File: src/rtl/mem_write_ctrl.sv
// rtl/mem_write_ctrl.sv - debounced single-strobe write controller for the 4 x 8-bit memory bank
module mem_write_ctrl #(
    parameter int DEBOUNCE_CYCLES = 1000000,
    parameter int DATA_W          = 8,
    parameter int SEL_W           = 2
) (
    input  logic              clk,
    input  logic              rst_n,
    input  logic              btn_raw,
    input  logic [DATA_W-1:0] sw_data,
    input  logic [SEL_W-1:0]  sw_sel,
    output logic              wr_en,
    output logic [DATA_W-1:0] wr_data,
    output logic [SEL_W-1:0]  wr_sel,
    output logic              busy,
    output logic [7:0]        wr_count
);

    localparam int CNT_W = $clog2(DEBOUNCE_CYCLES) + 1;
    localparam logic [CNT_W-1:0] CNT_LAST = CNT_W'(DEBOUNCE_CYCLES - 1);

    typedef enum logic [2:0] {
        IDLE    = 3'd0,
        PRESS_Q = 3'd1,
        STROBE  = 3'd2,
        HELD    = 3'd3,
        REL_Q   = 3'd4
    } state_t;

    logic              btn_meta_q;
    logic              btn_s_q;
    logic [DATA_W-1:0] data_meta_q;
    logic [DATA_W-1:0] data_s_q;
    logic [SEL_W-1:0]  sel_meta_q;
    logic [SEL_W-1:0]  sel_s_q;

    state_t            state_q;
    logic [CNT_W-1:0]  cnt_q;
    logic              wr_en_q;
    logic [DATA_W-1:0] wr_data_q;
    logic [SEL_W-1:0]  wr_sel_q;
    logic [7:0]        wr_count_q;

    // Two-flop synchronisers bring the button and switches into the clk domain
    always_ff @(posedge clk or negedge rst_n) begin
        if (!rst_n) begin
            btn_meta_q  <= 1'b0;
            btn_s_q     <= 1'b0;
            data_meta_q <= '0;
            data_s_q    <= '0;
            sel_meta_q  <= '0;
            sel_s_q     <= '0;
        end else begin
            btn_meta_q  <= btn_raw;
            btn_s_q     <= btn_meta_q;
            data_meta_q <= sw_data;
            data_s_q    <= data_meta_q;
            sel_meta_q  <= sw_sel;
            sel_s_q     <= sel_meta_q;
        end
    end

    // Debounce FSM: qualify press, emit one strobe with captured switches, qualify release
    always_ff @(posedge clk or negedge rst_n) begin
        if (!rst_n) begin
            state_q    <= IDLE;
            cnt_q      <= '0;
            wr_en_q    <= 1'b0;
            wr_data_q  <= '0;
            wr_sel_q   <= '0;
            wr_count_q <= '0;
        end else begin
            wr_en_q <= 1'b0;
            case (state_q)
                IDLE: begin
                    cnt_q <= '0;
                    if (btn_s_q) begin
                        state_q <= PRESS_Q;
                    end
                end
                PRESS_Q: begin
                    if (!btn_s_q) begin
                        state_q <= IDLE;
                        cnt_q   <= '0;
                    end else if (cnt_q == CNT_LAST) begin
                        state_q    <= STROBE;
                        cnt_q      <= '0;
                        wr_en_q    <= 1'b1;
                        wr_data_q  <= data_s_q;
                        wr_sel_q   <= sel_s_q;
                        wr_count_q <= wr_count_q + 8'd1;
                    end else begin
                        cnt_q <= cnt_q + 1'b1;
                    end
                end
                STROBE: begin
                    state_q <= HELD;
                    cnt_q   <= '0;
                end
                HELD: begin
                    cnt_q <= '0;
                    if (!btn_s_q) begin
                        state_q <= REL_Q;
                    end
                end
                REL_Q: begin
                    if (btn_s_q) begin
                        state_q <= HELD;
                        cnt_q   <= '0;
                    end else if (cnt_q == CNT_LAST) begin
                        state_q <= IDLE;
                        cnt_q   <= '0;
                    end else begin
                        cnt_q <= cnt_q + 1'b1;
                    end
                end
                default: begin
                    state_q <= IDLE;
                    cnt_q   <= '0;
                end
            endcase
        end
    end

    assign wr_en    = wr_en_q;
    assign wr_data  = wr_data_q;
    assign wr_sel   = wr_sel_q;
    assign wr_count = wr_count_q;
    assign busy     = (state_q != IDLE);

endmodule

File: config.mk
export PLATFORM = asap7
export DESIGN_NAME = mem_write_ctrl
export DESIGN_NICKNAME = d
export VERILOG_FILES = /design/src/rtl/mem_write_ctrl.sv
export SDC_FILE = /design/constraint.sdc
export NUM_CORES = 1
export LEC_CHECK = 0
export BUFFER_PORTS_ARGS = -buffer_cell BUFx2_ASAP7_75t_R
export CORE_MARGIN = 2.5
export CORE_UTILIZATION = 65
export CORNER = BC
export CTS_BUF_LIST = BUFx4_ASAP7_75t_R BUFx8_ASAP7_75t_R
export DETAILED_ROUTE_END_ITERATION = 12
export GPL_TIMING_DRIVEN = 0
export PLACE_DENSITY = 0.95
export SLEW_MARGIN = 30
export SYNTH_ARGS = -nofsm -noshare
export SYNTH_HDL_FRONTEND = slang
export SYNTH_SLANG_ARGS = --single-unit
File: constraint.sdc
# times in ps, capacitances in fF
create_clock -name clk -period 320 [get_ports clk]
set_input_delay 16 -clock clk [delete_from_list [all_inputs] [get_ports clk]]
set_output_delay 16 -clock clk [all_outputs]
set_load 1 [all_outputs]
==> flow_metrics.tcl, run 1 <==
set metrics [dict create \
    drc 0 \
    cp_top_family "simple AND/OR/NAND/NOR gates" \
    cp-end-kind "register" \
    area_delta_synth_final_pct 29.02 \
    cp-start-kind "register" \
    layout_commonest_cell "BUFx2" \
    diodes 0 \
    grt_pass1_wl_um 1363 \
    grt_usage 0.06597 \
    hpwl_um 518.4 \
    reg2reg_slack_ps 79 \
    synth_comb_area_leader "simple AND/OR/NAND/NOR gates" \
    use_m4 0.03130 \
    synth_compound_area_frac 0.06144 \
    fin_nets 402 \
    viasPerCell 6.333 \
    slew_violations 0 \
    core_sq_um 59.19 \
    synthDistinctLibCells 32 \
    synth_area_per_cell_sq_um 0.1660 \
    die_height_um 12.88 \
    synthSimpleGateAreaFrac 0.2237 \
    vdd_drop_max_v 0.002628 \
    io-pin-count 33 \
    grt_pass1_vias 2578 \
    use_m3 0.1424 \
    setup_viol 0 \
    ys_seq_area_frac 0.6108 \
    design.die.area_sq_um 165.8 \
    hold_class "primary input to register" \
    max_freq_mhz 4154 \
    status "completed" \
    multi_input_area_sq_um 13.14 \
    vias 2850 \
    gp_congestion 0.5490 \
    max_slew.worst_pin.slew_ps 46.59 \
    critPathArrivalTime_ps 276 \
    seq_area_sq_um 24.64 \
    cts_resized 0 \
    cts_tree "built" \
    wl_per_cell_um 1.947 \
    clk_path_buf_depth 2 \
    fin_worst_skew_ps 3.289 \
    start_util 0.6815 \
    cp.buffers_inverters 1 \
    cpPeakStageDelay_ps 55 \
    grt.overflow.total 0 \
    rsz0062_at_grt "no" \
    drt-initial-drc-count 112 \
    finalHoldViolCount 0 \
    ant_nets 0 \
    cp_cell_sequence "OR5x1, BUFx6f, OR4x2, OR4x1, XOR2x2, AND2x4" \
    mostFrequentLayoutCells "BUFx2, DFFASRHQNx1, TIEHIx1" \
    nFillCells 221 \
    power_density_nw_per_um2 10410 \
    routed_wl_um 876 \
    cts.clk_slew.worst_paths_ps 19 \
    die-width_um 12.88 \
    use_m2 0.1282 \
    cp.required_ps 356 \
    crit_path_max_fanout 9 \
    ys_ff_latch 65 \
    fin_tns_setup_ps 0 \
    cp_slowest_cell "DFFASRHQNx1" \
    synth_fa_ha_area_frac 0 \
    fin_crit_ps 240.7 \
    cts_buffers 9 \
    cts_sinks 65 \
    synth_cells 243 \
    timing_worst_setup_path_type "register to register" \
    grt.busiest_layer "M3" \
    grt_max_degree 66 \
    slew_headroom 0.8544 \
    io_buffers 32 \
    drive_above_1_share 0.3426 \
    final_util 0.8793 \
    cts-htree-levels 3 \
    ys_warn_count 1 \
    p_leak_nw 23.70 \
    drv_cap 0 \
    rows 28 \
    synthXorXnorAreaFrac 0.04048 \
    clock_latency_ps 47 \
    ctsRootBufferMaster "BUFx4" \
    synth_area_sq_um 40.34 \
    period_share 0.7523 \
    drtPass1Iterations 4 \
]
-- worst reg2reg max path: stages (launching register included) --
cell         delay (ps)
DFFASRHQNx1          55
OR5x1                40
BUFx6f               18
OR4x2                38
OR4x1                37
XOR2x2               29
AND2x4               13
-- power by group --
part	total [W]	switching [W]	internal, W
registers	0.000230	0.0000169	0.000213
logic	0.0000960	0.0000521	0.0000438
clock network	0.000216	0.000123	0.0000927
total	0.000542	0.000192	0.000350
-- layout make-up --
class | count | area share
multi-input combinational | 128 | 0.2524
clock inverter | 6 | 0.009804
inverter | 42 | 0.03529
timing repair buffer | 71 | 0.1090
sequential | 65 | 0.4734
buffer | 7 | 0.01317
tap | 56 | 0.03137
tie | 65 | 0.05462
clock buffer | 10 | 0.02101
-- stage by stage --
stage	hold WS [ps]	total power (W)	setup WS (ps)	area, sq um	instances
finish	1.558	0.0005419	79.27	52.05	450
global route	0.1236	0.0005558	76.27	52.05	450
CTS	1.185	0.0005319	80.40	51.12	444
detailed placement	17.16	0.0003144	82.29	47.11	395
global placement	17.10	0.0003121	84.72	47.11	395
floorplan	-0.9035	0.0002948	91.97	43.14	307
-- cells by family (layout without fill, tap and decap cells) --
| kind of cell | Yosys count | count (layout) |
|---|---|---|
| AO/OA/AOI/OAI | 22 | 22 |
| buffers and inverters | 49 | 136 |
| XOR/XNOR | 10 | 10 |
| AND/OR/NAND/NOR | 96 | 96 |
| other | 1 | 65 |
| flip-flops | 65 | 65 |
-- layer usage --
metal | wire [um] | vias up
M7 | 0 | -
M6 | 0 | 0
M5 | 26 | 0
M4 | 112 | 40
M3 | 482 | 272
M2 | 255 | 1541
M1 | - | 997
-- synth_stat cells (all sizes together) --
cell / number / area (sq um)
AOI21: 11 / 1.283
INV: 42 / 1.837
OA21: 2 / 0.2041
AND3: 22 / 1.939
XNOR2: 7 / 1.152
AOI211: 1 / 0.1750
NAND2: 16 / 1.400
OR4: 9 / 0.9331
OR2: 8 / 0.7290
BUF: 7 / 0.6853
NOR2: 7 / 0.6124
AND4: 5 / 0.5103
DFFASRHQN: 65 / 24.64
OR3: 8 / 0.8456
OR5: 2 / 0.2333
AND2: 17 / 1.545
AO21: 4 / 0.3499
XOR2: 3 / 0.4811
OAI21: 4 / 0.4666
AND5: 1 / 0.1166
NAND3: 1 / 0.1604
TIEHI: 1 / 0.04374
-- final timing paths --
path,to,depth (start not counted),start
setup / recovery,cnt_q[18],6,cnt_q[0]
hold / removal,data_meta_q[2],4,sw_data[2]
setup reg to reg,cnt_q[18],6,cnt_q[0]
hold reg to reg,data_s_q[7],1,data_meta_q[7]
max in group asynchronous,data_s_q[1],6,rst_n
min in group asynchronous,cnt_q[1],5,rst_n
-- state kept, by name, indices dropped and copies added, names as in the netlist --
signal	flops
cnt_q	21
wr_data	8
wr_sel	2
sel_meta_q	2
wr_en	1
btn_meta_q	1
wr_count	8
sel_s_q	2
btn_s_q	1
data_meta_q	8
state_q	3
data_s_q	8
-- repair_timing --
item,CTS,global route
setup buffers,0,0
endpoints found under the hold margin,11,35
hold buffers,33,4
Note: power is estimated with default switching activity, not from simulation.
==> run 2: changes to the inputs <==
--- a/config.mk
+++ b/config.mk
@@ -7,12 +7,12 @@
 export LEC_CHECK = 0
 export BUFFER_PORTS_ARGS = -buffer_cell BUFx2_ASAP7_75t_R
 export CORE_MARGIN = 2.5
-export CORE_UTILIZATION = 65
+export CORE_UTILIZATION = 54
 export CORNER = BC
 export CTS_BUF_LIST = BUFx4_ASAP7_75t_R BUFx8_ASAP7_75t_R
 export DETAILED_ROUTE_END_ITERATION = 12
 export GPL_TIMING_DRIVEN = 0
-export PLACE_DENSITY = 0.95
+export PLACE_DENSITY = 0.9
 export SLEW_MARGIN = 30
 export SYNTH_ARGS = -nofsm -noshare
 export SYNTH_HDL_FRONTEND = slang
==> constraint.sdc (replaced) <==
# times in ps, capacitances in fF
create_clock -name clk -period 220 [get_ports clk]
set_input_delay 11 -clock clk [delete_from_list [all_inputs] [get_ports clk]]
set_output_delay 11 -clock clk [all_outputs]
set_load 1 [all_outputs]
==> flow_metrics.tcl, run 2 (synthesis gave the netlist of run 1 again) <==
set metrics [dict create \
    cts_tree "built" \
    vdd_drop_max_v 0.003762 \
    nFillCells 290 \
    cts-htree-levels 3 \
    drtPass1Iterations 3 \
    internal_power_w 0.0005297 \
    fin_tns_setup_ps 0 \
    cts.clk_slew.worst_paths_ps 16 \
    cp-start-kind "register" \
    area_delta_synth_final_pct 32.71 \
    finalHoldViolCount 0 \
    die-width_um 13.64 \
    slew_headroom 0.3425 \
    cts_buffers 9 \
    switching_share 0.3251 \
    clk_path_buf_depth 2 \
    drv_cap 0 \
    largest_reg_flops 21 \
    final_util 0.7450 \
    grt_usage 0.05233 \
    rsz0062_at_grt "yes" \
    cp-end-kind "register" \
    ctsRootBufferMaster "BUFx4" \
    core_sq_um 71.86 \
    reg2reg_slack_ps 1 \
    grt_pass1_wl_um 1256 \
    die_height_um 13.64 \
    vias 2765 \
    ant_nets 0 \
    drive_above_1_share 0.3759 \
    hpwl_um 493 \
    drt-initial-drc-count 109 \
    top_register "cnt_q" \
    crit_path_end "cnt_q[20]" \
    power_density_nw_per_um2 14660 \
    slew_violations 0 \
    crit_path_max_fanout 6 \
    grt_max_degree 66 \
    cp_slowest_cell "DFFASRHQNx1" \
    setup_viol 0 \
    hold_class "primary input to async pin" \
    p_sw_w 0.0002552 \
    cp_cell_sequence "OR5x1, BUFx6f, OR4x2, BUFx3, OR3x2, XNOR2x2, AND2x2" \
    timing_worst_setup_path_type "register to register" \
    drc 0 \
    cp.required_ps 252 \
    max_freq_mhz 4567 \
    design.die.area_sq_um 186.1 \
    place_area_sq_um 47.28 \
    io-pin-count 33 \
    fin_crit_ps 219.0 \
    rr_worst_depth 7 \
    rows 31 \
    startpoint "cnt_q[1]" \
    r2r_start "cnt_q[1]" \
    status "completed" \
    max_slew.worst_pin.slew_ps 210.4 \
    cpPeakStageDelay_ps 45 \
    fin_nets 425 \
    period_share 0.9954 \
    pwr-share-comb 0.203 \
    mostFrequentLayoutCells "BUFx2, DFFASRHQNx1, TIEHIx1" \
    final_cell_area_sq_um 53.54 \
    routed_wl_um 771 \
    grt.overflow.total 0 \
    p_leak_nw 25.87 \
    clock_latency_ps 46 \
    layout_commonest_cell "BUFx2" \
    r2r_end "cnt_q[20]" \
    diodes 0 \
    grt_pass1_vias 2608 \
    critPathArrivalTime_ps 251 \
    gp_congestion 0.5371 \
    cts_sinks 65 \
    seqPwrFrac 0.418 \
    start_util 0.5614 \
    fin_worst_skew_ps 2.885 \
    p_clk_frac 0.379 \
    viasPerCell 5.797 \
    wl_per_cell_um 1.616 \
    io_buffers 32 \
]
run 2: worst min-delay path by stage:
stage	startpoint	endpoint	cells past startpoint
6_report	rst_n	wr_data[2]	1
3_5_place_dp	btn_raw	btn_meta_q	1
3_3_place_gp	sw_data[7]	data_meta_q[7]	1
2_1_floorplan	rst_n	btn_meta_q	0
4_1_cts	sw_data[0]	data_meta_q[0]	4
5_1_grt	sw_sel[1]	sel_meta_q[1]	5
run 2: layer usage:
layer | up-vias | wire length (um) | GRT usage
M7 | - | 0 | 0
M6 | 0 | 0 | 0
M5 | 0 | 31 | 0.01988
M4 | 33 | 69 | 0.02016
M3 | 160 | 406 | 0.1071
M2 | 1531 | 262 | 0.1076
M1 | 1041 | - | -
run 2: stage by stage:
step	cells	hold WS (ps)	setup slack, ps	total power (W)
floorplan	307	-5.904	-5.657	0.0004288
global placement	401	12.09	-12.98	0.0004540
detailed placement	401	12.17	-14.20	0.0004569
CTS	466	0.09576	-0.2318	0.0007693
global route	477	10.47	-1.521	0.0008089
finish	477	6.980	1.022	0.0007850
run 2: power by group through the flow:
stage / registers (W) / logic (W) / clock network (W)
final: 0.000328 / 0.000159 / 0.000298
after floorplan: 0.000338 / 0.0000904 / 0
after global routing: 0.000329 / 0.000167 / 0.000313
after CTS: 0.000330 / 0.000142 / 0.000297
after detailed placement: 0.000341 / 0.000116 / 0
after global placement: 0.000341 / 0.000113 / 0
run 2: worst max-delay path, delay by kind of cell (launching register included):
kind	cells	cell delay, ps
and+or+nand+nor	4	106
DFF	1	45
buffers and inverters	2	32
xor gates and xnor gates	1	21
run 2: layout make-up:
cell class	instances	area, sq um	share of cell area
clock buffers	11	1.268	0.02369
repair buffers	94	7.115	0.1329
clock inverters	3	0.2041	0.003813
inverters	42	1.837	0.03431
plain buffers	7	0.6853	0.01280
multi-input cells	128	13.14	0.2454
flip-flops and latches	65	24.64	0.4602
tie cells	65	2.843	0.05310
well taps	62	1.808	0.03377
run 2: timing repair:
| action | 4_1_cts | 5_1_grt |
|---|---|---|
| hold endpoints to repair | 11 | 1 |
| hold buffers | 43 | 1 |
| pin swaps | 6 | 4 |
| setup buffers | 8 | 10 |
| endpoints found under the setup margin | 19 | 9 |
| gates resized for setup | 0 | 0 |
==> run 3: changes to the inputs <==
--- a/config.mk
+++ b/config.mk
@@ -7,12 +7,12 @@
 export LEC_CHECK = 0
 export BUFFER_PORTS_ARGS = -buffer_cell BUFx2_ASAP7_75t_R
 export CORE_MARGIN = 2.5
-export CORE_UTILIZATION = 54
+export CORE_UTILIZATION = 65
 export CORNER = BC
 export CTS_BUF_LIST = BUFx4_ASAP7_75t_R BUFx8_ASAP7_75t_R
 export DETAILED_ROUTE_END_ITERATION = 12
 export GPL_TIMING_DRIVEN = 0
-export PLACE_DENSITY = 0.9
+export PLACE_DENSITY = 0.95
 export SLEW_MARGIN = 30
 export SYNTH_ARGS = -nofsm -noshare
 export SYNTH_HDL_FRONTEND = slang
==> constraint.sdc (replaced) <==
# times in ps, capacitances in fF
create_clock -name clk -period 270 [get_ports clk]
set_input_delay 13.5 -clock clk [delete_from_list [all_inputs] [get_ports clk]]
set_output_delay 13.5 -clock clk [all_outputs]
set_load 1 [all_outputs]
==> flow_metrics.tcl, run 3 (synthesis gave the netlist of run 1 again) <==
set metrics [dict create \
    status "completed" \
    rsz0062_at_grt "no" \
    grt_pass1_vias 2629 \
    cts_setup_buffers 0 \
    fin_worst_skew_ps 3.246 \
    drv_cap 0 \
    cts_buffers 9 \
    p_leak_nw 24.18 \
    drt-initial-drc-count 86 \
    hold_class "primary input to async pin" \
    wl_per_cell_um 1.935 \
    ctsRootBufferMaster "BUFx4" \
    final_util 0.8929 \
    core_sq_um 59.19 \
    layout_commonest_cell "BUFx2" \
    crit_path_max_fanout 9 \
    drc 0 \
    cpPeakStageDelay_ps 55 \
    seqPwrFrac 0.420 \
    io_buffers 32 \
    cp_top_family "simple AND/OR/NAND/NOR gates" \
    start_util 0.6815 \
    fin_nets 413 \
    slew_headroom 0.8562 \
    drive_above_1_share 0.3605 \
    pwr-share-comb 0.183 \
    period_share 0.8996 \
    switching_share 0.3568 \
    seq_area_sq_um 24.64 \
    rows 28 \
    cts.clk_slew.worst_paths_ps 17 \
    critPathArrivalTime_ps 279 \
    clk_path_buf_depth 2 \
    cts-htree-levels 3 \
    cp.required_ps 306 \
    area_delta_synth_final_pct 31.01 \
    vias 2934 \
    max_slew.worst_pin.slew_ps 46.01 \
    finalHoldViolCount 0 \
    cts_hold_buf 44 \
    gp_congestion 0.5490 \
    stdcell_count 461 \
    worst_slack_ps 27.11 \
    ant_nets 0 \
    clock_latency_ps 47 \
    top_register "cnt_q" \
    slew_violations 0 \
    multi_input_area_sq_um 13.14 \
    timing_worst_setup_path_type "register to register" \
    internal_power_w 0.0004169 \
    cts_resized 0 \
    p_clk_frac 0.397 \
    dp_slack_ps 32.29 \
    fin_tns_setup_ps 0 \
    grt_pass1_wl_um 1374 \
    p_sw_w 0.0002313 \
    grt.overflow.total 0 \
    max_freq_mhz 4117 \
    cp_cell_sequence "OR5x1, BUFx6f, OR4x2, OR4x1, XOR2x2, AND2x4" \
    design.die.area_sq_um 165.8 \
    placed_cells 395 \
    drtPass1Iterations 4 \
    power_density_nw_per_um2 12260 \
    cp-end-kind "register" \
    nFillCells 203 \
    cts_sinks 65 \
    vdd_drop_max_v 0.003189 \
    die_height_um 12.88 \
    diodes 0 \
    hpwl_um 518.4 \
    cp-start-kind "register" \
    io-pin-count 33 \
    power_w 0.0006482 \
    routed_wl_um 892 \
    mostFrequentLayoutCells "BUFx2, DFFASRHQNx1, TIEHIx1" \
    largest_reg_flops 21 \
    setup_viol 0 \
    grt_usage 0.06645 \
    grt_max_degree 66 \
    die-width_um 12.88 \
    fin_crit_ps 242.9 \
    viasPerCell 6.364 \
    cp.buffers_inverters 1 \
    cp_slowest_cell "DFFASRHQNx1" \
    cts_tree "built" \
]
-- run 3: changes by cell type in the layout (fill, tap and decap cells not counted), sizes merged --
cell	delta
BUF	-13
INV	+3
-- run 3: path summary, 6_finish.rpt --
path	from	to	slack (ps)	cells after the start
setup reg to reg	cnt_q[0]	cnt_q[18]	27	6
hold reg to reg	data_meta_q[7]	data_s_q[7]	32	1
hold / removal	rst_n	cnt_q[20]	10	5
min in group clk	sw_sel[0]	sel_meta_q[0]	11	5
setup / recovery	cnt_q[0]	cnt_q[18]	27	6
max in group asynchronous	rst_n	cnt_q[13]	216	6
-- run 3: worst register-to-register path, stage by stage (launching register included) --
cell and delay, ps:
DFFASRHQNx1 55, OR5x1 40, BUFx6f 18, OR4x2 38, OR4x1 38, XOR2x2 29
AND2x4 13
-- run 3: area by class of cell --
cell class / instances / share of cell area
plain buffers: 7 / 0.01297
clock buffers: 10 / 0.02069
clock inverters: 6 / 0.009655
inverters: 42 / 0.03476
multi-input cells: 128 / 0.2486
flip-flops and latches: 65 / 0.4662
well taps: 56 / 0.03090
tie cells: 65 / 0.05379
repair buffers: 82 / 0.1225
-- run 3: power groups by stage --
stage	sequential, W	combinational (W)	clock, W
global placement	0.000278	0.0000920	0
detailed placement	0.000279	0.0000940	0
CTS	0.000272	0.000109	0.000253
floorplan	0.000276	0.0000736	0
finish	0.000272	0.000119	0.000257
global route	0.000273	0.000123	0.000268
-- run 3: through the flow --
step                area (sq um)  hold slack (ps)
floorplan                  43.14           -3.404
global route               52.85            9.931
CTS                        51.92            10.59
finish                     52.85            9.942
detailed placement         47.11            14.66
global placement           47.11            14.60
-- run 3: routing by layer --
metal / vias to the layer above / GRT usage / share of wire / wire (um)
M3: 279 / 0.1493 / 0.56 / 498
M2: 1595 / 0.1218 / 0.28 / 249
M6: 0 / 0 / 0 / 0
M1: 1018 / - / - / -
M4: 40 / 0.03009 / 0.12 / 109
M7: - / 0 / 0 / 0
M5: 2 / 0.01962 / 0.038 / 34
